$ cat src/rtl/rv32i_dii_sequencer.sv
// Host-side DII sequencer: buffers host commands, feeds the core fetch port and runs the end-of-test
// drain / core-reset / halt-ack handshake. Optional DRAIN watchdog under `DII_DRAIN_TIMEOUT_EN.
module rv32i_dii_sequencer #(
  parameter int FIFO_DEPTH    = 8,
  parameter int RST_CYCLES    = 4,
  parameter int DRAIN_TIMEOUT = 1024
) (
  input  logic        clk,
  input  logic        rst_n,
  input  logic        dii_cmd_valid,
  output logic        dii_cmd_ready,
  input  logic [7:0]  dii_cmd,
  input  logic [31:0] dii_insn,
  input  logic        fetch_req,
  output logic        instr_valid,
  output logic [31:0] instr,
  input  logic        retire,
  output logic        core_rst_req,
  output logic        halt_valid,
  input  logic        halt_ready,
  output logic [31:0] issued_cnt,
  output logic [7:0]  outstanding,
  output logic        timeout_err
);

  localparam int AW  = $clog2(FIFO_DEPTH);
  localparam int RCW = $clog2(RST_CYCLES + 1);

  typedef enum logic [1:0] {ST_RUN, ST_DRAIN, ST_RESET, ST_HALT_ACK} state_e;

  logic        mem_cmd  [FIFO_DEPTH];
  logic [31:0] mem_insn [FIFO_DEPTH];

  logic [AW:0]     wr_ptr_q, wr_ptr_d, rd_ptr_q, rd_ptr_d;
  state_e          state_q, state_d;
  logic [RCW-1:0]  rst_cnt_q, rst_cnt_d;
  logic [31:0]     issued_q, issued_d;
  logic [7:0]      outst_q, outst_d;
  logic [31:0]     instr_q;

  logic fifo_empty, fifo_full, push, pop, issue, clear_issued, force_clear;
  logic head_cmd, head_is_insn, head_is_eot;
  logic [31:0] head_insn;

  assign fifo_empty    = (wr_ptr_q == rd_ptr_q);
  assign fifo_full     = (wr_ptr_q[AW] != rd_ptr_q[AW]) && (wr_ptr_q[AW-1:0] == rd_ptr_q[AW-1:0]);
  assign dii_cmd_ready = !fifo_full;
  // Illegal command codes are handshaken but never written.
  assign push          = dii_cmd_valid && !fifo_full && (dii_cmd == 8'd1 || dii_cmd == 8'd0);

  assign head_cmd     = mem_cmd[rd_ptr_q[AW-1:0]];
  assign head_insn    = mem_insn[rd_ptr_q[AW-1:0]];
  assign head_is_insn = !fifo_empty && head_cmd;
  assign head_is_eot  = !fifo_empty && !head_cmd;

  assign instr       = instr_valid ? head_insn : instr_q;
  assign issued_cnt  = issued_q;
  assign outstanding = outst_q;

`ifdef DII_DRAIN_TIMEOUT_EN
  localparam int DCW = $clog2(DRAIN_TIMEOUT + 1);
  logic [DCW-1:0] drain_cnt_q, drain_cnt_d;
  logic           timeout_q, timeout_d;

  always_ff @(posedge clk or negedge rst_n) begin
    if (!rst_n) begin
      drain_cnt_q <= '0;
      timeout_q   <= 1'b0;
    end else begin
      drain_cnt_q <= drain_cnt_d;
      timeout_q   <= timeout_d;
    end
  end

  assign timeout_err = timeout_q;
`else
  logic unused_drain_timeout;
  assign unused_drain_timeout = ^DRAIN_TIMEOUT;
  assign timeout_err          = 1'b0;
`endif

  always_comb begin
    state_d      = state_q;
    rst_cnt_d    = rst_cnt_q;
    pop          = 1'b0;
    issue        = 1'b0;
    clear_issued = 1'b0;
    force_clear  = 1'b0;
    instr_valid  = 1'b0;
    core_rst_req = 1'b0;
    halt_valid   = 1'b0;
`ifdef DII_DRAIN_TIMEOUT_EN
    drain_cnt_d  = drain_cnt_q;
    timeout_d    = timeout_q;
`endif
    unique case (state_q)
      ST_RUN: begin
        if (head_is_insn) begin
          instr_valid = 1'b1;
          if (fetch_req) begin
            pop   = 1'b1;
            issue = 1'b1;
          end
        end else if (head_is_eot) begin
          pop     = 1'b1;
          state_d = ST_DRAIN;
`ifdef DII_DRAIN_TIMEOUT_EN
          drain_cnt_d = '0;
`endif
        end
      end
      ST_DRAIN: begin
        if (outst_q == 8'd0) begin
          state_d   = ST_RESET;
          rst_cnt_d = RCW'(RST_CYCLES);
        end
`ifdef DII_DRAIN_TIMEOUT_EN
        else if (drain_cnt_q == DCW'(DRAIN_TIMEOUT - 1)) begin
          state_d     = ST_RESET;
          rst_cnt_d   = RCW'(RST_CYCLES);
          force_clear = 1'b1;
          timeout_d   = 1'b1;
        end else begin
          drain_cnt_d = drain_cnt_q + 1'b1;
        end
`endif
      end
      ST_RESET: begin
        core_rst_req = 1'b1;
        if (rst_cnt_q == RCW'(1)) state_d = ST_HALT_ACK;
        else                      rst_cnt_d = rst_cnt_q - 1'b1;
      end
      ST_HALT_ACK: begin
        halt_valid = 1'b1;
        if (halt_ready) begin
          state_d      = ST_RUN;
          clear_issued = 1'b1;
        end
      end
      default: state_d = ST_RUN;
    endcase
  end

  always_comb begin
    outst_d = outst_q;
    if (force_clear)                          outst_d = 8'd0;
    else if (issue && retire)                 outst_d = outst_q;
    else if (issue && outst_q != 8'hFF)       outst_d = outst_q + 8'd1;
    else if (!issue && retire && outst_q != 8'd0) outst_d = outst_q - 8'd1;

    issued_d = issued_q;
    if (clear_issued) issued_d = 32'd0;
    else if (issue)   issued_d = issued_q + 32'd1;

    wr_ptr_d = wr_ptr_q + {{AW{1'b0}}, push};
    rd_ptr_d = rd_ptr_q + {{AW{1'b0}}, pop};
  end

  always_ff @(posedge clk) begin
    if (push) begin
      mem_cmd[wr_ptr_q[AW-1:0]]  <= dii_cmd[0];
      mem_insn[wr_ptr_q[AW-1:0]] <= dii_insn;
    end
  end

  always_ff @(posedge clk or negedge rst_n) begin
    if (!rst_n) begin
      wr_ptr_q  <= '0;
      rd_ptr_q  <= '0;
      state_q   <= ST_RUN;
      rst_cnt_q <= '0;
      issued_q  <= 32'd0;
      outst_q   <= 8'd0;
      instr_q   <= 32'd0;
    end else begin
      wr_ptr_q  <= wr_ptr_d;
      rd_ptr_q  <= rd_ptr_d;
      state_q   <= state_d;
      rst_cnt_q <= rst_cnt_d;
      issued_q  <= issued_d;
      outst_q   <= outst_d;
      instr_q   <= instr;
    end
  end

endmodule
$ cat config.mk
export PLATFORM = asap7
export DESIGN_NAME = rv32i_dii_sequencer
export DESIGN_NICKNAME = d
export VERILOG_FILES = /design/src/rtl/rv32i_dii_sequencer.sv
export SDC_FILE = /design/constraint.sdc
export NUM_CORES = 1
export LEC_CHECK = 0
export BUFFER_PORTS_ARGS = -buffer_cell BUFx3_ASAP7_75t_R
export CAP_MARGIN = 20
export CORE_MARGIN = 1.5
export CORE_UTILIZATION = 43
export CORNER = TC
export CTS_BUF_LIST = BUFx16f_ASAP7_75t_R
export DETAILED_ROUTE_END_ITERATION = 12
export RECOVER_POWER = 50
export SKIP_CTS_REPAIR_TIMING = 1
export SLEW_MARGIN = 15
export SYNTH_ARGS = -nofsm -noshare
export SYNTH_HDL_FRONTEND = slang
export SYNTH_SLANG_ARGS = --single-unit
export TNS_END_PERCENT = 1
$ cat constraint.sdc
# times in ps, capacitances in fF
create_clock -name clk -period 469 [get_ports clk]
set_input_delay 46.9 -clock clk [delete_from_list [all_inputs] [get_ports clk]]
set_output_delay 46.9 -clock clk [all_outputs]
set_load 1 [all_outputs]
==> impl_metrics.ini, run 1 <==
[flow_run]
max-cap-violations = 0

[synthesis]
synthSimpleGateAreaFrac = 0.2204
synth-adder-area-share = 0.0008446
synth-main-ff-cell = DFFHQNx1
yosys_warnings = 1
ys_ff_latch = 349
synthCells = 1807
synth_compound_area_frac = 0.2360
syn_area_um2 = 241.7
synth_comb_area_leader = compound AO/OA/AOI/OAI gates
synthXorXnorAreaFrac = 0.02190
synth_cell_types = 42
syn_area_per_cell_um2 = 0.1337
ys_seq_area_frac = 0.4519
async_flop_share = 0.2436

[critical_path]
path_class = flip-flop to output pin
critPathLaunchType = flip-flop
path_delay_family = compound AO/OA/AOI/OAI gates
crit_path_end_kind = output pin
cp.arrival_ps = 413
cp_num_buf_inv = 2
crit_slowest_cell = DFFASRHQNx1
max_stage_delay_ps = 82
cp.required_ps = 422
worstPathCellList = BUFx10, OA211x2, OR3x1, OA21x2, AO21x1, BUFx3
path_max_fanout = 128

[route]
wl_m4_um = 291
viasPerCell = 7.260
wl_m2_um = 2129
dr.max_layer_used = M5
wire_per_inst_um = 2.208
drc = 0
first_pass_iters = 4
drtAntennaViolNets = 0
vias = 15760
drt_wl_total_um = 4793
wl_m3_um = 2251
dr.first_iter.drc_count = 300

[floorplan]
dieHeight_um = 26.71
core_area_um2 = 555.6
initial_utilization = 0.4350
dieArea_um2 = 713.2
ios = 123
die_w_um = 26.71
num_rows = 87

[placed_design]
postPlaceCellArea_um2 = 255.6
dpl.cell_count = 2096
pre_cts_slack_ps = 36.37
dp_hpwl_um = 2949
io_buffer_count = 121
routabilityCongestion = 0.5426

[cells_and_area]
layout.nets = 2029
drive_gt1_frac = 0.3671
area_growth_pct = 10.27
final_cells = 2171
final_core_util = 0.4797
final_cell_mix = 384 x NAND2x1, 305 x OA21x2, 264 x DFFHQNx1
diodes = 0
fin_area_um2 = 266.5
layout_commonest_cell = NAND2x1

[sta]
finalHoldViolations = 0
worst_slew_pin_slew_ps = 216.3
skew_ps = 7.817
setup_tns_ps = 0
fin_crit_ps = 459.4
slew_violations = 0
rsz0062_at_grt = true
final.setup.worst_slack_ps = 9.552
fmax_mhz = 2177
setup_viol = 0
relSlewSlack = 0.3239
period_share = 0.9796

[status]
status = complete, no violations

[clock_tree]
numCtsBuffers = 21
clock_sinks = 349
cts.reportedPaths.clkPinSlew_ps = 16
clockBufferDepth = 3
clk_latency_ps = 76
htreeDepth = 1
root_buffer = BUFx16f
cts_tree = done

[global_routing]
grt.total_usage = 0.07975
grt_pass1_wl_um = 7447
grt_pass1_vias = 13930
grt_max_degree = 129
grt_overflow = 0

[power_and_ir_drop]
ir_drop_mv = 4.341
leakage_nw = 269.4
power_density_nw_per_um2 = 10200

[min_path]
min_path_type = input pin to flip-flop
per-stage QoR:
stage                     total power, W  hold slack, ps
after floorplan                 0.001814           25.74
after CTS                       0.002749          -12.89
after global placement          0.002072           61.97
final                           0.002719           4.399
after detailed placement        0.002076           62.19
after global routing            0.002816          0.1096
cells by family (layout without fill, tap and decap cells):
group | count (synthesis) | count (layout)
adders and majority gates | 1 | 1
AOI/OAI and AO/OA | 541 | 541
DFF | 349 | 349
and+or+nand+nor | 601 | 601
other | 2 | 86
buffers and inverters | 281 | 387
xor gates and xnor gates | 32 | 32
routing by layer:
layer,GRT usage,vias up
M7,0,-
M6,0,0
M5,0.01537,0
M4,0.01479,102
M3,0.1543,574
M2,0.2049,8878
M1,-,6207
registers in the layout (all words and copies together), names as in the netlist, 3 cells and up:
register,count
wr_ptr_q,4
rd_ptr_q,4
mem_insn,256
issued_cnt,32
instr_q,32
rst_cnt_q,3
outstanding,8
mem_cmd,8
synthesized netlist by cell type (all sizes together), types with 6 or more instances:
| cell type | count | area [um^2] |
|---|---|---|
| XNOR2 | 26 | 4.301 |
| INV | 154 | 6.809 |
| DFFASRHQN | 85 | 32.22 |
| AO21 | 73 | 6.386 |
| OR2 | 42 | 3.674 |
| OR4 | 13 | 1.341 |
| OA211 | 103 | 12.01 |
| BUF | 127 | 9.783 |
| OAI21 | 43 | 5.016 |
| XOR2 | 6 | 0.9914 |
| NAND2 | 384 | 33.59 |
| NOR2 | 42 | 3.674 |
| AND3 | 26 | 2.304 |
| AND2 | 18 | 1.633 |
| OA21 | 305 | 31.13 |
| OR3 | 64 | 5.642 |
| DFFHQN | 264 | 76.98 |
report_power, final:
part / leakage, nW / internal (W) / switching (W)
Sequential: 70.6 / 0.000970 / 0.0000697
Combinational: 185 / 0.000507 / 0.000491
Clock: 13.2 / 0.000362 / 0.000319
Total: 269 / 0.00184 / 0.000880
worst paths after layout:
kind                            slack (ps)      startpoint  depth (start not counted)             end
min in group asynchronous               23           rst_n                          2      instr_q[7]
worst max-delay path                    10     rd_ptr_q[2]                          6       instr[21]
worst min register to register          61  issued_cnt[26]                          1  issued_cnt[26]
max in group asynchronous              261           rst_n                          3  issued_cnt[17]
worst min-delay path                     4     dii_insn[2]                          2  mem_insn[1][2]
worst max register to register          44     rd_ptr_q[0]                         11  outstanding[4]
area by class of cell:
type | instances | area, um^2
multi-input combinational | 1175 | 115.9
sequential | 349 | 109.2
tie | 86 | 3.762
timing repair buffer | 195 | 17.06
clock buffer | 24 | 7.698
tap | 174 | 5.074
inverter | 154 | 6.838
clock inverter | 14 | 0.9477
fill | 2827 | 289.1
worst reg2reg max path, stage by stage (launching register included):
cell         delay [ps]
DFFASRHQNx1          77
XOR2x2               45
OR4x2                22
AND4x2               43
AND3x2               34
AND2x4               25
INVx6                11
FAx1                 43
INVx1                28
AO32x1               33
AO22x1               28
OAI22x1              15
(Power assumes the default switching activity.)
==> inputs of run 2 (changes only) <==
--- a/config.mk
+++ b/config.mk
@@ -13,6 +13,7 @@
 export CTS_BUF_LIST = BUFx16f_ASAP7_75t_R
 export DETAILED_ROUTE_END_ITERATION = 12
 export RECOVER_POWER = 50
+export SETUP_SLACK_MARGIN = 50.0
 export SKIP_CTS_REPAIR_TIMING = 1
 export SLEW_MARGIN = 15
 export SYNTH_ARGS = -nofsm -noshare
==> run 2 against run 1 <==
The flow now finishes with violations (slew limit, setup timing); routed wire length increased by 2.7%; maximum frequency down 13%; first-iteration DRC count shrank 2.7%; final area increased by 0.51%; global-route usage stayed put; power rose by 1.9%; register-to-register slack worse by 3 ps; worst setup slack worse by 70 ps; clock skew down 0.29 ps.
==> impl_metrics.ini, run 2 (synthesis results as in run 1) <==
[status]
status = complete, but fails checks
failed_checks = slew limit, setup timing

[critical_path]
cp-startpoint = rd_ptr_q[0]
cp.arrival_ps = 483
path_class = flip-flop to output pin
r2r-start = rd_ptr_q[1]
critPathLaunchType = flip-flop
crit_path_end_kind = output pin
cp.required_ps = 422
path_max_fanout = 98

[flow_run]
max-cap-violations = 0

[sta]
final.setup.worst_slack_ps = -60.55
finalHoldViolations = 0
slew_violations = 40
hold_ws_ps = 5.016
rsz0062_at_grt = true
worst_slew_pin_slew_ps = 344.3
setup_viol = 15
relSlewSlack = -0.07591
fmax_mhz = 1888
fin_crit_ps = 529.6
period_share = 1.129
skew_ps = 7.527

[cells_and_area]
layout.nets = 2038
diodes = 0
area_growth_pct = 10.84
final_cell_mix = 384 x NAND2x1, 305 x OA21x2, 264 x DFFHQNx1
fin_area_um2 = 267.8
layout_commonest_cell = NAND2x1
final_cells = 2180
largest_reg_flops = 256
final_core_util = 0.4821
drive_gt1_frac = 0.3709

[floorplan]
num_rows = 87
dieHeight_um = 26.71
die_w_um = 26.71
initial_utilization = 0.4350
core_area_um2 = 555.6
dieArea_um2 = 713.2
ios = 123

[placed_design]
dpl.cell_count = 2096
io_buffer_count = 121
postPlaceCellArea_um2 = 255.6
pre_cts_slack_ps = 36.37
routabilityCongestion = 0.5426
dp_hpwl_um = 2949

[route]
vias = 16010
viasPerCell = 7.345
drt_wl_total_um = 4924
drc = 0
first_pass_iters = 4
drtAntennaViolNets = 0
wire_per_inst_um = 2.259
dr.first_iter.drc_count = 292

[global_routing]
grt.total_usage = 0.07975
grt_pass1_wl_um = 7447
grt_overflow = 0
grt_pass1_vias = 13930
grt_max_degree = 129

[clock_tree]
root_buffer = BUFx16f
clockBufferDepth = 3
cts_tree = done
clk_latency_ps = 75
clock_sinks = 349
cts.reportedPaths.clkPinSlew_ps = 16
numCtsBuffers = 21
htreeDepth = 1

[power_and_ir_drop]
power_density_nw_per_um2 = 10350
leakage_nw = 272.0
ir_drop_mv = 4.413

[min_path]
min_path_type = input pin to flip-flop
hold_path.startpoint = dii_insn[2]
==> run 2: final timing paths <==
check                                  to  slack, ps  depth (start not counted)
max                             instr[17]        -61                          6
max in group asynchronous  issued_cnt[17]        262                          3
min reg2reg                issued_cnt[26]         62                          1
min                        mem_insn[1][2]          5                          2
min in group asynchronous      instr_q[7]         23                          2
max reg2reg                outstanding[4]         41                         12
==> run 2: final cells by class <==
type,instances,area [um^2]
Clock buffer,24,7.698
Clock inverter,14,0.9477
Fill cell,2826,287.7
Inverter,154,6.838
Multi-Input combinational cell,1176,116.1
Sequential cell,349,109.2
Tap cell,174,5.074
Tie cell,86,3.762
Timing Repair Buffer,203,18.24
==> run 2: critical path, stage by stage, from the launching register on <==
cell	delay [ps]
DFFASRHQNx1	74
BUFx8	45
OA211x2	90
OR3x1	32
OA21x2	20
AO21x1	23
BUFx3	20
==> run 2: through the flow <==
stage / TNS, ps / power, W
3_5_place_dp: 0 / 0.002076
3_3_place_gp: 0 / 0.002072
6_report: -632.7 / 0.002771
5_1_grt: 0 / 0.002866
2_1_floorplan: 0 / 0.001814
4_1_cts: -726.4 / 0.002749
==> run 2: routing by layer <==
metal,vias up,GRT usage,wire length (um)
M7,-,0,0
M6,0,0,0
M5,0,0.01537,122
M4,105,0.01479,325
M3,628,0.1543,2298
M2,9053,0.2049,2178
M1,6227,-,-
==> run 2: where the power goes <==
part           switching [W]  total, W  internal, W
clock network       0.000320  0.000682     0.000362
logic               0.000509   0.00105     0.000540
registers          0.0000691   0.00104     0.000970
total               0.000898   0.00277      0.00187
==> inputs of run 3 (changes only) <==
--- a/config.mk
+++ b/config.mk
@@ -5,6 +5,7 @@
 export SDC_FILE = /design/constraint.sdc
 export NUM_CORES = 1
 export LEC_CHECK = 0
+export ABC_AREA = 0
 export BUFFER_PORTS_ARGS = -buffer_cell BUFx3_ASAP7_75t_R
 export CAP_MARGIN = 20
 export CORE_MARGIN = 1.5
@@ -12,7 +13,6 @@
 export CORNER = TC
 export CTS_BUF_LIST = BUFx16f_ASAP7_75t_R
 export DETAILED_ROUTE_END_ITERATION = 12
-export RECOVER_POWER = 50
 export SETUP_SLACK_MARGIN = 50.0
 export SKIP_CTS_REPAIR_TIMING = 1
 export SLEW_MARGIN = 15
==> run 3 against run 2 <==
The flow still finishes with violations (slew limit, setup timing); final cell count stayed put; combinational power hardly changed; power is 0.34% higher; clock power hardly changed; worst setup slack worse by 0.29 ps; routed wire length is 0.16% lower; non-clock buffer count stayed put; sequential share of layout area is 0.18 points lower; die area stayed put; largest power group unchanged; highest routed layer unchanged.
==> impl_metrics.ini, run 3 (synthesis results as in run 1) <==
[sta]
final.setup.worst_slack_ps = -60.84
relSlewSlack = -0.07703
hold_ws_ps = 5.043
fin_crit_ps = 529.8
fmax_mhz = 1887
setup_viol = 15
slew_violations = 40
period_share = 1.130
skew_ps = 7.075
finalHoldViolations = 0
worst_slew_pin_slew_ps = 344.7
rsz0062_at_grt = true

[critical_path]
crit_slowest_cell = OA211x2
max_stage_delay_ps = 90
crit_path_end_kind = output pin
cp.arrival_ps = 483
critPathLaunchType = flip-flop
path_max_fanout = 98
cp.required_ps = 422
worstPathCellList = BUFx8, OA211x2, OR3x1, OA21x2, AO21x1, BUFx3
path_class = flip-flop to output pin

[clock_tree]
cts_tree = done
clockBufferDepth = 3
clk_latency_ps = 75
cts.reportedPaths.clkPinSlew_ps = 16
root_buffer = BUFx16f
htreeDepth = 1
numCtsBuffers = 21
clock_sinks = 349

[route]
drc = 0
drt_wl_total_um = 4916
first_pass_iters = 4
vias = 15950
wire_per_inst_um = 2.255
viasPerCell = 7.317
drtAntennaViolNets = 0
dr.first_iter.drc_count = 287

[power_and_ir_drop]
ir_drop_mv = 4.417
power_density_nw_per_um2 = 10330
fin_total_pwr_w = 0.002780
leakage_nw = 276.6

[floorplan]
core_area_um2 = 555.6
num_rows = 87
dieArea_um2 = 713.2
dieHeight_um = 26.71
initial_utilization = 0.4350
ios = 123
die_w_um = 26.71

[cells_and_area]
drive_gt1_frac = 0.3709
layout.nets = 2038
final-seq-area_um2 = 109.2
area_growth_pct = 11.32
largest_reg_flops = 256
layout_commonest_cell = NAND2x1
final_cell_mix = 384 x NAND2x1, 305 x OA21x2, 264 x DFFHQNx1
multi_input_area_um2 = 116.1
fillers = 2816
diodes = 0

[global_routing]
grt_max_degree = 129
grt_overflow = 0
grt_pass1_wl_um = 7447
grt.total_usage = 0.07975
grt_pass1_vias = 13930

[placed_design]
dp_hpwl_um = 2949
routabilityCongestion = 0.5426
pre_cts_slack_ps = 36.37
io_buffer_count = 121

[min_path]
min_path_type = input pin to flip-flop

[status]
status = complete, but fails checks
failed_checks = slew limit, setup timing

[flow_run]
max-cap-violations = 0
[run 3: changes by cell type in the layout (fill, tap and decap cells not counted)]
cell    before  now
BUFx2       87   34
BUFx3       97  143
BUFx6f       9   16
[run 3: layout make-up]
class	count	share of cell area
Clock buffer	24	0.02861
Clock inverter	14	0.003523
Inverter	154	0.02542
Multi-Input combinational cell	1176	0.4315
Sequential cell	349	0.4059
Tap cell	174	0.01886
Tie cell	86	0.01398
Timing Repair Buffer	203	0.07219
[run 3: path summary, 6_finish.rpt]
path | startpoint | cells after the start | endpoint | slack [ps]
worst max register to register | rd_ptr_q[1] | 12 | outstanding[4] | 42
worst min-delay path | dii_insn[2] | 2 | mem_insn[1][2] | 5
min in group asynchronous | rst_n | 2 | instr_q[9] | 6
max in group asynchronous | rst_n | 3 | issued_cnt[17] | 347
worst max-delay path | rd_ptr_q[0] | 6 | instr[17] | -61
worst min register to register | issued_cnt[26] | 1 | issued_cnt[26] | 62
[run 3: worst max-delay path: cells and delay by family, from the launching register on]
family | cells | cell delay (ps)
DFF | 1 | 74
and+or+nand+nor | 1 | 32
AOI/OAI and AO/OA | 3 | 132
buffers and inverters | 2 | 65
[run 3: metrics by stage]
stage	instances	util	TNS, ps	instance area (um^2)
2_1_floorplan	1891	-	0	245.3
3_3_place_gp	2096	0.4600	0	255.6
3_5_place_dp	2096	0.4600	0	255.6
4_1_cts	2134	0.4756	-726.4	264.2
5_1_grt	2180	0.4842	0	269.0
6_report	2180	0.4842	-637.8	269.0
[run 3: metal layers]
layer	global-route usage	up-vias	routed length [um]	part of all wire
M7	0	-	0	0
M6	0	0	0	0
M5	0.01537	0	121	0.025
M4	0.01479	102	310	0.063
M3	0.1543	599	2297	0.47
M2	0.2049	9026	2186	0.44
M1	-	6225	-	-
[run 3: power by group]
group | total [W] | leakage, nW | internal (W) | switching, W
logic | 0.00106 | 193 | 0.000550 | 0.000509
clock network | 0.000682 | 13.2 | 0.000362 | 0.000320
registers | 0.00104 | 70.6 | 0.000970 | 0.0000691
total | 0.00278 | 277 | 0.00188 | 0.000898
